## src/rtl/workspace_logic_pkg.sv

```systemverilog
// rtl/workspace_logic_pkg.sv - op codes and width helper for the registered bitwise unit
package workspace_logic_pkg;

  localparam int OP_W = 3;

  localparam logic [OP_W-1:0] OP_AND   = 3'd0;
  localparam logic [OP_W-1:0] OP_OR    = 3'd1;
  localparam logic [OP_W-1:0] OP_XOR   = 3'd2;
  localparam logic [OP_W-1:0] OP_NAND  = 3'd3;
  localparam logic [OP_W-1:0] OP_NOR   = 3'd4;
  localparam logic [OP_W-1:0] OP_XNOR  = 3'd5;
  localparam logic [OP_W-1:0] OP_ANDN  = 3'd6;
  localparam logic [OP_W-1:0] OP_PASSA = 3'd7;

  // Width needed to hold a population count of 0..w.
  function automatic int ones_width(input int w);
    return $clog2(w + 1);
  endfunction

endpackage

```

## src/rtl/workspace_logic_if.sv

```systemverilog
// rtl/workspace_logic_if.sv - valid/ready operand and result bundle for workspace_logic_pipe
interface workspace_logic_if #(
  parameter int W = 8
) ();
  import workspace_logic_pkg::*;

  localparam int CW = ones_width(W);

  logic            in_valid;
  logic            in_ready;
  logic [W-1:0]    a;
  logic [W-1:0]    b;
  logic [OP_W-1:0] op;
  logic            out_valid;
  logic            out_ready;
  logic [W-1:0]    res;
  logic [CW-1:0]   ones;

  modport master (
    output in_valid, a, b, op, out_ready,
    input  in_ready, out_valid, res, ones
  );

  modport slave (
    input  in_valid, a, b, op, out_ready,
    output in_ready, out_valid, res, ones
  );

endinterface

```

## src/rtl/workspace_logic_core.sv

```systemverilog
// rtl/workspace_logic_core.sv - combinational bitwise op select plus population count
module workspace_logic_core
  import workspace_logic_pkg::*;
#(
  parameter int W = 8
) (
  input  logic [W-1:0]               a,
  input  logic [W-1:0]               b,
  input  logic [OP_W-1:0]            op,
  output logic [W-1:0]               res,
  output logic [ones_width(W)-1:0]   ones
);

  localparam int CW = ones_width(W);

  always_comb begin
    res = '0;
    case (op)
      OP_AND:   res = a & b;
      OP_OR:    res = a | b;
      OP_XOR:   res = a ^ b;
      OP_NAND:  res = ~(a & b);
      OP_NOR:   res = ~(a | b);
      OP_XNOR:  res = ~(a ^ b);
      OP_ANDN:  res = a & ~b;
      OP_PASSA: res = a;
      default:  res = '0;
    endcase
  end

  always_comb begin
    ones = '0;
    for (int i = 0; i < W; i++) begin
      ones = ones + CW'(res[i]);
    end
  end

endmodule

```

## src/rtl/workspace_logic_pipe.sv

```systemverilog
// rtl/workspace_logic_pipe.sv - STAGES-deep valid/ready pipeline around workspace_logic_core
module workspace_logic_pipe
  import workspace_logic_pkg::*;
#(
  parameter int W      = 8,
  parameter int STAGES = 2
) (
  input  logic             clk,
  input  logic             rst,
  workspace_logic_if.slave bus
);

  localparam int CW = ones_width(W);

  logic [W-1:0]      core_res;
  logic [CW-1:0]     core_ones;
  logic [STAGES-1:0] v;
  logic [STAGES-1:0] en;
  logic [W-1:0]      res_s  [STAGES];
  logic [CW-1:0]     ones_s [STAGES];

  workspace_logic_core #(.W(W)) u_core (
    .a    (bus.a),
    .b    (bus.b),
    .op   (bus.op),
    .res  (core_res),
    .ones (core_ones)
  );

  // A stage may load when it is empty or its content moves on; this lets bubbles collapse.
  always_comb begin
    en = '0;
    en[STAGES-1] = !v[STAGES-1] || bus.out_ready;
    for (int k = STAGES - 2; k >= 0; k--) begin
      en[k] = !v[k] || en[k+1];
    end
  end

  for (genvar k = 0; k < STAGES; k++) begin : g_stage
    logic          src_v;
    logic [W-1:0]  src_res;
    logic [CW-1:0] src_ones;
    logic          v_q;
    logic [W-1:0]  res_q;
    logic [CW-1:0] ones_q;

    if (k == 0) begin : g_head
      assign src_v    = bus.in_valid;
      assign src_res  = core_res;
      assign src_ones = core_ones;
    end else begin : g_body
      assign src_v    = v[k-1];
      assign src_res  = res_s[k-1];
      assign src_ones = ones_s[k-1];
    end

    // Data only moves with a valid source, so the visible result never changes under a bubble.
    always_ff @(posedge clk) begin
      if (rst) begin
        v_q    <= 1'b0;
        res_q  <= '0;
        ones_q <= '0;
      end else if (en[k]) begin
        v_q <= src_v;
        if (src_v) begin
          res_q  <= src_res;
          ones_q <= src_ones;
        end
      end
    end

    assign v[k]      = v_q;
    assign res_s[k]  = res_q;
    assign ones_s[k] = ones_q;
  end

  assign bus.in_ready  = en[0];
  assign bus.out_valid = v[STAGES-1];
  assign bus.res       = res_s[STAGES-1];
  assign bus.ones      = ones_s[STAGES-1];

endmodule

```

## src/flat_wrapper.sv

```systemverilog
// flat-port wrapper written by rule: the top's interface ports become plain ports
module workspace_logic_pipe_flat import workspace_logic_pkg::*;
#(
  parameter int W      = 8,
  parameter int STAGES = 2
)
  (clk, rst, bus_in_valid, bus_a, bus_b, bus_op, bus_out_ready, bus_in_ready, bus_out_valid, bus_res, bus_ones);
  workspace_logic_if #(.W(W)) bus_i ();
  input  logic clk;
  input  logic rst;
  input wire logic [$bits(bus_i.in_valid)-1:0] bus_in_valid;
  input wire logic [$bits(bus_i.a)-1:0] bus_a;
  input wire logic [$bits(bus_i.b)-1:0] bus_b;
  input wire logic [$bits(bus_i.op)-1:0] bus_op;
  input wire logic [$bits(bus_i.out_ready)-1:0] bus_out_ready;
  output wire logic [$bits(bus_i.in_ready)-1:0] bus_in_ready;
  output wire logic [$bits(bus_i.out_valid)-1:0] bus_out_valid;
  output wire logic [$bits(bus_i.res)-1:0] bus_res;
  output wire logic [$bits(bus_i.ones)-1:0] bus_ones;
  assign bus_i.in_valid = bus_in_valid;
  assign bus_i.a = bus_a;
  assign bus_i.b = bus_b;
  assign bus_i.op = bus_op;
  assign bus_i.out_ready = bus_out_ready;
  assign bus_in_ready = bus_i.in_ready;
  assign bus_out_valid = bus_i.out_valid;
  assign bus_res = bus_i.res;
  assign bus_ones = bus_i.ones;
  workspace_logic_pipe #(.W(W), .STAGES(STAGES)) u_core (.clk(clk), .rst(rst), .bus(bus_i));
endmodule
```

## config.mk

```make
export PLATFORM = ihp-sg13g2
export DESIGN_NAME = workspace_logic_pipe_flat
export DESIGN_NICKNAME = d
export VERILOG_FILES = /design/src/rtl/workspace_logic_pkg.sv /design/src/rtl/workspace_logic_if.sv /design/src/rtl/workspace_logic_core.sv /design/src/rtl/workspace_logic_pipe.sv /design/src/flat_wrapper.sv
export SDC_FILE = /design/constraint.sdc
export NUM_CORES = 1
export LEC_CHECK = 0
export ABC_AREA = 1
export CAP_MARGIN = 20
export CORE_MARGIN = 22
export CORE_UTILIZATION = 60
export CTS_CLUSTER_SIZE = 8
export DETAILED_ROUTE_END_ITERATION = 8
export DONT_BUFFER_PORTS = 1
export PLACE_DENSITY = 0.8
export SLEW_MARGIN = 20
export SYNTH_ARGS = -nofsm -noshare
export SYNTH_HDL_FRONTEND = slang
export SYNTH_SLANG_ARGS = --single-unit
export TNS_END_PERCENT = 30
```

## constraint.sdc

```tcl
create_clock -name clk -period 2.8 [get_ports clk]
set_clock_uncertainty 0.15 [all_clocks]
set_input_delay 0.56 -clock clk [delete_from_list [all_inputs] [get_ports clk]]
set_output_delay 0.56 -clock clk [all_outputs]
set_load 0.02 [all_outputs]
```

* Yosys cells after proc, flatten, opt, wreduce, memory -nomap -nowiden
Index checks and enable logic that the tools add are counted.
Word-level totals: bits in read-only memories 0, bits in registers 26, input port bits 23, memory bits (writable) 0, logic and storage cells 36, bits in latches 0, output and inout port bits 14, memories kept 0
Operators by class: equal/unequal tests 7, shifts and indexed selects 0, reduce and logical (&&, ||, !) cells 7, divide/modulo/power cells 0, mux-type cells 1, multiply operators 0, magnitude comparators 0, bitwise gates (word level) 8, add/sub/neg operators 7
Operators with widths (number):
- $pmux 8 s8 | 1
- $not 8->8 | 4
- $add 4x1->4 | 4
- $and 8x8->8 | 2
- $eq 3x3->1 const B | 4
- $or 8x8->8 | 1
- $xor 8x8->8 | 1
- $eq 3x2->1 const B | 2
- $add 3x1->4 | 1
- $reduce_and 2->1 | 2
- $add 2x1->3 | 1
- $eq 3x1->1 const B | 1
- $logic_not 3->1 | 1
- $add 1x1->2 | 1
- $logic_not 1->1 | 2
- $logic_or 1x1->1 | 2

* Depth between registers and ports, before layout
Gate-level depths: netlist of run 1.
word-level depth 10, depth in mapped cells 23, gate-level depth less buffers 23

* Cells and area by module
From an unflattened synthesis of run 1, not the netlist that was laid out.
Second synthesis, totals: cell total of the unflattened synthesis 268, area total of the unflattened synthesis 3465.5 sq um
Modules (own cells, without submodules):
- workspace_logic_pipe | area each 2302.5 sq um, sequential area each 1273.7 sq um, cells each 140, instances 1
- workspace_logic_core | area each 1163.0 sq um, sequential area each 0.0 sq um, cells each 128, instances 1

* Worst setup path before layout of run 1
Ideal clock, no wire load.
kind input to register, start input port bus_op[2], end register u_core.g_stage[0].ones_q[2], data arrival time 1.850 ns, path slack 0.682 ns, data required time 2.532 ns, stages 19, buffers on the path 0, library setup time 0.118 ns, cell sequence inv_2 > nand2_2 > a21oi_2 > nor3_2 > inv_1 > nand2_2 > nand2_2 > nand3_1 > nand3_1 > nand3_1 > nand3_1 > nand3_1 > nand2_2 > nand2_2 > nor2_2 > nor2b_2 > nor2_2 > nor2b_2 > nor2b_2
Between the ends: word-level cells in the longest chain between the ends 9, elaborated cells on any way between the ends 16, those cells by class 7 x add/sub; 7 x eq/ne; 1 x mux; 1 x reduce/logical
RTL lines:
- start, declared | line flat_wrapper.sv:14 | input wire logic [$bits(bus_i.op)-1:0] bus_op;
- $eq 3x3->1 (tied with other cells) | line workspace_logic_core.sv:18 | case (op)
- $pmux 8 s8 (*) | line workspace_logic_core.sv:18
- $add 1x1->2 | line workspace_logic_core.sv:34 | ones = ones + CW'(res[i]);
- $add 2x1->3 | line workspace_logic_core.sv:34
- $add 3x1->4 | line workspace_logic_core.sv:34
- $add 4x1->4 (3 in series) | line workspace_logic_core.sv:34
- $add 4x1->4 (*) | line workspace_logic_core.sv:34
- end signal, assigned | line workspace_logic_pipe.sv:67 | ones_q <= src_ones;
- end, declared | line workspace_logic_pipe.sv:45 | logic [CW-1:0] ones_q;
Every way passes the cells marked *; elsewhere a longest branch is shown, timed or not. A chain may end at the register's enable or synchronous reset.

* Final worst setup path of run 1
Same ends and word-level chain as after synthesis.

==> impl_metrics.env, run 1 <==
export IMPL_status="finished, final reports clean"
export IMPL_start_util_pct=63.4
export IMPL_clockRootBuffer="buf_4"
export IMPL_htree_levels=2
export IMPL_cts_path_max_buffers=2
export IMPL_io_pins=37
export IMPL_fin_crit_ns=2.13
export IMPL_die_area_mm2=0.0133
export IMPL_crit_cells=19
export IMPL_critPathMaxFanout=8
export IMPL_synth_top_cell_area_share_pct=41.5
export IMPL_fin_setup_tns_ns=0
export IMPL_fp_dieW_um=115
export IMPL_wl_per_cell_um=18.6
export IMPL_place_area_mm2=0.00328
export IMPL_grt_max_degree=9
export IMPL_drive_above_1_share_pct=12.4
export IMPL_synth_area_leader_cell="dfrbpq_1"
export IMPL_min_delay_path_class="reg2reg"
export IMPL_cpMostUsedCell="nand3_1"
export IMPL_crit_slowest_cell="a21oi_2"
export IMPL_fin_nets=289
export IMPL_yosysMostFrequentCell="a21oi_1"
export IMPL_area_growth_pct=9.59
export IMPL_max_freq_mhz=469
export IMPL_worstMarginPinSlew_ns=0.231
export IMPL_clock_latency_ns=0.19
export IMPL_drtIter0Drc=85
export IMPL_synth_common_cells="38 x a21oi_1, 34 x o21ai_1, 33 x inv_1"
export IMPL_fin_area_mm2=0.00336
export IMPL_n_fill_cell=257
export IMPL_finalHoldViolCount=0
export IMPL_fp_dieH_um=115
export IMPL_gp_congestion=0.528
export IMPL_endpoint_kind="register"
export IMPL_clock_sinks=26
export IMPL_drv_fanout=0
export IMPL_path_cells="inv_2 > nand2_2 > a21oi_2 > nor3_1 > a21oi_2 > inv_1 > nand3_1 > nand3_1 > nand3_1 > nand3_1 > nand2_1 > nand2_1 > nand2_2 > nand2_2 > nor2_2 > nor2b_2 > nor2_2 > nor2b_2 > nor2b_2"
export IMPL_ff2ff_setup_slack_ns=1.47
export IMPL_avgSynthCellArea_um2=13.3
export IMPL_dp_hpwl_um=4240
export IMPL_core_area_mm2=0.00483
export IMPL_slowest_delay_ns=0.18
export IMPL_clk_pin_slew_ns=0.05
export IMPL_synth_ff_type="dfrbpq_1"
export IMPL_crit_family="simple AND/OR/NAND/NOR gates"
export IMPL_cts_tree="built"
export IMPL_yosys_warnings=1
export IMPL_postCtsSetupBuffers=0
export IMPL_row_count=18
export IMPL_viasPerCell=5.48
export IMPL_critPathLaunchType="input pin"
export IMPL_firstDrtPassIters=4
export IMPL_tap_cells=0
export IMPL_finalMaxSlewViolations=0
export IMPL_ir_worst_vdd_uv=3130
export IMPL_drt_antenna_violating_nets=0
export IMPL_r2r_cells=7
export IMPL_cap_violations=0
export IMPL_synthCells=230
export IMPL_antenna_cells=0
export IMPL_io_buffer_count=0
export IMPL_seq_area_mm2=0.00127
export IMPL_p_leak_nw=104
export IMPL_cts_buffers=5
export IMPL_min_path_cells=2
export IMPL_fin_cells=266
export IMPL_grt_pass1_vias=1396
export IMPL_crit_type="in2reg"
export IMPL_cp_required_ns=2.73
export IMPL_synthTopCellsByArea="dfrbpq_1 42%, a21oi_1 11%, o21ai_1 10%, inv_1 5.9%, nand2_1 5.2%"
export IMPL_vias=1459
export IMPL_cts_hold_buf=0
export IMPL_multi_input_area_mm2=0.00152
export IMPL_track_usage_pct=5.26
export IMPL_wirelength_um=4950
export IMPL_critPathBufInv=2
export IMPL_cp_arrival_ns=2.06
export IMPL_synth_seq_cells=26
export IMPL_synth_yosys_seq_area_share_pct=41.5
export IMPL_post_route_period_util_pct=76.1
export IMPL_fin_hold_ws_ns=0.171
export IMPL_worst_slew_margin_rel_pct=90.8
export IMPL_grt_pass1_wl_um=8140
export IMPL_p_total_w=0.000850
export IMPL_setup_viol=0
export IMPL_post_place_cells=259
export IMPL_grt_setup_unrepaired="no"
export IMPL_ys_types=25
export IMPL_antenna_found_initial=0
export IMPL_power_density_mw_per_mm2=253
export IMPL_grt_overflow_total=0
export IMPL_synth_area_mm2=0.00307
export IMPL_cts_resized_gates=0
export IMPL_drc=0
-- per-layer routing --
layer	wire [um]	vias to the layer above	track usage, %
Metal5	0	-	0
Metal4	55	0	0
Metal3	2230	20	8.37
Metal2	2660	613	13.3
Metal1	-	826	-
-- flip-flops by register name, summed over array words and instances (netlist names) --
| signal | cells |
|---|---|
| u_core.bus.ones | 4 |
| u_core.g_stage.ones_q | 4 |
| u_core.bus.res | 8 |
| u_core.g_stage.v_q | 1 |
| u_core.bus.out_valid | 1 |
| u_core.g_stage.res_q | 8 |
-- metrics by stage --
| step | utilization, % | worst slack, ns |
|---|---|---|
| 2_1_floorplan | - | 0.682 |
| 3_3_place_gp | 67.8 | 0.549 |
| 3_5_place_dp | 67.8 | 0.478 |
| 4_1_cts | 69.5 | 0.677 |
| 5_1_grt | 69.5 | 0.516 |
| 6_report | 69.5 | 0.668 |
-- cell families after synthesis --
kind of cell	Yosys count	synth area share, %
AO/OA/AOI/OAI	82	25.8
XOR/XNOR	4	1.89
buffers and inverters	43	8.58
flip-flops	26	41.5
other	1	0.237
AND/OR/NAND/NOR	74	22.0
-- final timing paths --
check                                              endpoint                   from
worst min-delay path                   u_core.bus.out_valid  u_core.g_stage[0].v_q
worst max-delay path            u_core.g_stage[0].ones_q[2]              bus_op[2]
worst min register to register         u_core.bus.out_valid  u_core.g_stage[0].v_q
worst max register to register   u_core.g_stage[0].res_q[3]   u_core.bus.out_valid
-- power by group --
| group | internal, W | total, W | switching [W] |
|---|---|---|---|
| sequential | 0.000538 | 0.000557 | 0.0000182 |
| combinational | 0.0000571 | 0.000149 | 0.0000918 |
| clock | 0.0000682 | 0.000145 | 0.0000764 |
| total | 0.000664 | 0.000850 | 0.000186 |
-- area by class of cell --
type                       instances  share of cell area [%]
multi-input combinational        160                    45.3
sequential                        26                    37.9
inverter                          37                    6.53
tie                               26                    5.62
clock buffer                       5                    2.16
timing repair buffer              10                    2.16
clock inverter                     2                   0.324
-- layout by cell type, fill, tap and decap left out, types with 4 or more instances in the layout --
master and instances:
a21oi_1 38, inv_1 35, o21ai_1 34, dfrbpq_1 26, tiehi 26, nand2_1 22
nand3_1 13, nand2_2 10, buf_1 10, nor2_1 7, nor3_1 7, a21oi_2 6
buf_4 5, a21o_1 4
-- tightest hold or removal path: cells and delay by family, from the launching register on --
family,cells,cell delay (ns)
DFF,1,0.18
buffers and inverters,1,0.04
AOI/OAI and AO/OA,1,0.07
No activity file was read; power rests on OpenSTA's default activity.
==> run 2, diff against run 1 <==
==> constraint.sdc (replaced) <==
create_clock -name clk -period 2.2 [get_ports clk]
set_clock_uncertainty 0.15 [all_clocks]
set_input_delay 0.44 -clock clk [delete_from_list [all_inputs] [get_ports clk]]
set_output_delay 0.44 -clock clk [all_outputs]
set_load 0.02 [all_outputs]
==> run 2 against run 1 <==
Against the previous run: via count is 2.6% higher; die area did not move; critical endpoint unchanged; non-clock buffer count is 2 higher; sequential power grew 27%; final area rose by 0.43%; worst setup slack worse by 0.46 ns; largest power group unchanged; final cell count grew 0.75%; flip-flop and latch count unchanged; critical path depth down 1.
==> impl_metrics.env, run 2 (synthesis gave the netlist of run 1 again) <==
export IMPL_worst_slew_margin_rel_pct=88.2
export IMPL_final_cell_mix="38 x a21oi_1, 35 x inv_1, 34 x o21ai_1, 26 x dfrbpq_1, 26 x tiehi"
export IMPL_grt_pass1_wl_um=7990
export IMPL_core_area_mm2=0.00483
export IMPL_clock_sinks=26
export IMPL_finalHoldViolCount=0
export IMPL_fin_setup_tns_ns=0
export IMPL_p_seq_share_pct=65.7
export IMPL_p_int_w=0.000845
export IMPL_fp_dieW_um=115
export IMPL_cts_resized_gates=0
export IMPL_row_count=18
export IMPL_cp_arrival_ns=1.92
export IMPL_drive_above_1_share_pct=12.3
export IMPL_p_total_w=0.00108
export IMPL_max_freq_mhz=503
export IMPL_fin_crit_ns=1.99
export IMPL_cap_violations=0
export IMPL_setup_viol=0
export IMPL_track_usage_pct=5.14
export IMPL_cts_tree="built"
export IMPL_path_cells="inv_2 > nand2_2 > a21oi_2 > nand3_1 > a21oi_2 > inv_1 > nand3_1 > nand3_1 > nand3_1 > nand3_1 > nand2_1 > nand2_1 > nand2_2 > nand4_1 > nand2_1 > nor2_2 > nor2b_2 > nor2b_2"
export IMPL_p_switching_w=0.000233
export IMPL_firstDrtPassIters=4
export IMPL_cts_buffers=5
export IMPL_drt_antenna_violating_nets=0
export IMPL_postCtsSetupBuffers=0
export IMPL_drc=0
export IMPL_cpMostUsedCell="nand3_1"
export IMPL_cp_required_ns=2.13
export IMPL_wl_per_cell_um=18.1
export IMPL_slowest_delay_ns=0.15
export IMPL_fp_dieH_um=115
export IMPL_worstMarginPinSlew_ns=0.295
export IMPL_finalMaxSlewViolations=0
export IMPL_clkPwrFrac_pct=16.6
export IMPL_drv_fanout=0
export IMPL_p_leak_nw=103
export IMPL_crit_type="in2reg"
export IMPL_ff2ff_setup_slack_ns=0.89
export IMPL_antenna_found_initial=0
export IMPL_clock_latency_ns=0.19
export IMPL_pwr_share_comb_pct=17.7
export IMPL_viasPerCell=5.59
export IMPL_tap_cells=0
export IMPL_antenna_cells=0
export IMPL_clk_pin_slew_ns=0.05
export IMPL_ir_worst_vdd_uv=2340
export IMPL_clockRootBuffer="buf_4"
export IMPL_r2r_cells=8
export IMPL_dp_hpwl_um=4070
export IMPL_grt_setup_unrepaired="no"
export IMPL_critPathMaxFanout=5
export IMPL_drtIter0Drc=42
export IMPL_cts_path_max_buffers=2
export IMPL_start_util_pct=63.4
export IMPL_route_metal4_wl_um=77
export IMPL_critPathLaunchType="input pin"
export IMPL_crit_slowest_cell="nand3_1"
export IMPL_min_delay_path_class="in2reg"
export IMPL_min_path_cells=1
export IMPL_die_area_mm2=0.0133
export IMPL_io_buffer_count=0
export IMPL_grt_pass1_vias=1446
export IMPL_wl_metal3_um=2330
export IMPL_grt_max_degree=9
export IMPL_cts_hold_buf=0
export IMPL_p_sw_share_pct=21.6
export IMPL_top_layer="Metal4"
export IMPL_final_common_cell="a21oi_1"
export IMPL_fin_nets=291
export IMPL_grt_overflow_total=0
export IMPL_io_pins=37
export IMPL_post_route_period_util_pct=90.5
export IMPL_wirelength_um=4850
export IMPL_vias=1497
export IMPL_wl_metal2_um=2440
export IMPL_power_density_mw_per_mm2=320
export IMPL_status="finished, final reports clean"
export IMPL_gp_congestion=0.529
export IMPL_htree_levels=2
export IMPL_area_growth_pct=10.1
export IMPL_endpoint_kind="register"
## run 2: cell types whose count changed in the layout (fill, tap and decap cells not counted)
cell,previous run,this run
buf_1,10,12
## run 2: critical path: cells and delay by family
family,cells,cell delay [ns]
simple gates,14,1.12
compound gates,2,0.23
buf+inv,2,0.11
## run 2: final timing paths
check                         from                     endpoint
max                      bus_op[2]  u_core.g_stage[0].ones_q[2]
min                            rst         u_core.bus.out_valid
max reg2reg   u_core.bus.out_valid  u_core.g_stage[0].ones_q[2]
min reg2reg  u_core.g_stage[0].v_q         u_core.bus.out_valid
## run 2: power groups by stage
stage,clock [W],combinational [W],sequential (W)
6_report,0.000179,0.000191,0.000709
5_1_grt,0.000209,0.000217,0.000711
4_1_cts,0.000188,0.000190,0.000710
2_1_floorplan,0,0.000159,0.000712
3_3_place_gp,0,0.000184,0.000717
3_5_place_dp,0,0.000189,0.000718
## run 2: metal layers
metal	GRT usage, %	vias to the layer above
Metal5	0	-
Metal4	0	0
Metal3	8.52	24
Metal2	12.5	641
Metal1	-	832
## run 2: metrics by stage
stage	hold slack [ns]	instance area [um2]	cells	utilization, %	setup WS [ns]
final	0.150	3370	268	69.8	0.210
after global routing	0.137	3370	268	69.8	0.0174
after CTS	0.146	3370	268	69.8	0.222
after detailed placement	0.150	3290	261	68.1	0.0203
after global placement	0.147	3290	261	68.1	0.0937
after floorplan	0.132	3250	255	-	0.202
## run 2: cell type report
cell class,instances,area [um2]
inverter,37,220
tie,26,189
clock buffer,5,72.6
multi-input combinational,160,1520
clock inverter,2,10.9
sequential,26,1270
timing repair buffer,12,87.1
fill,265,1460
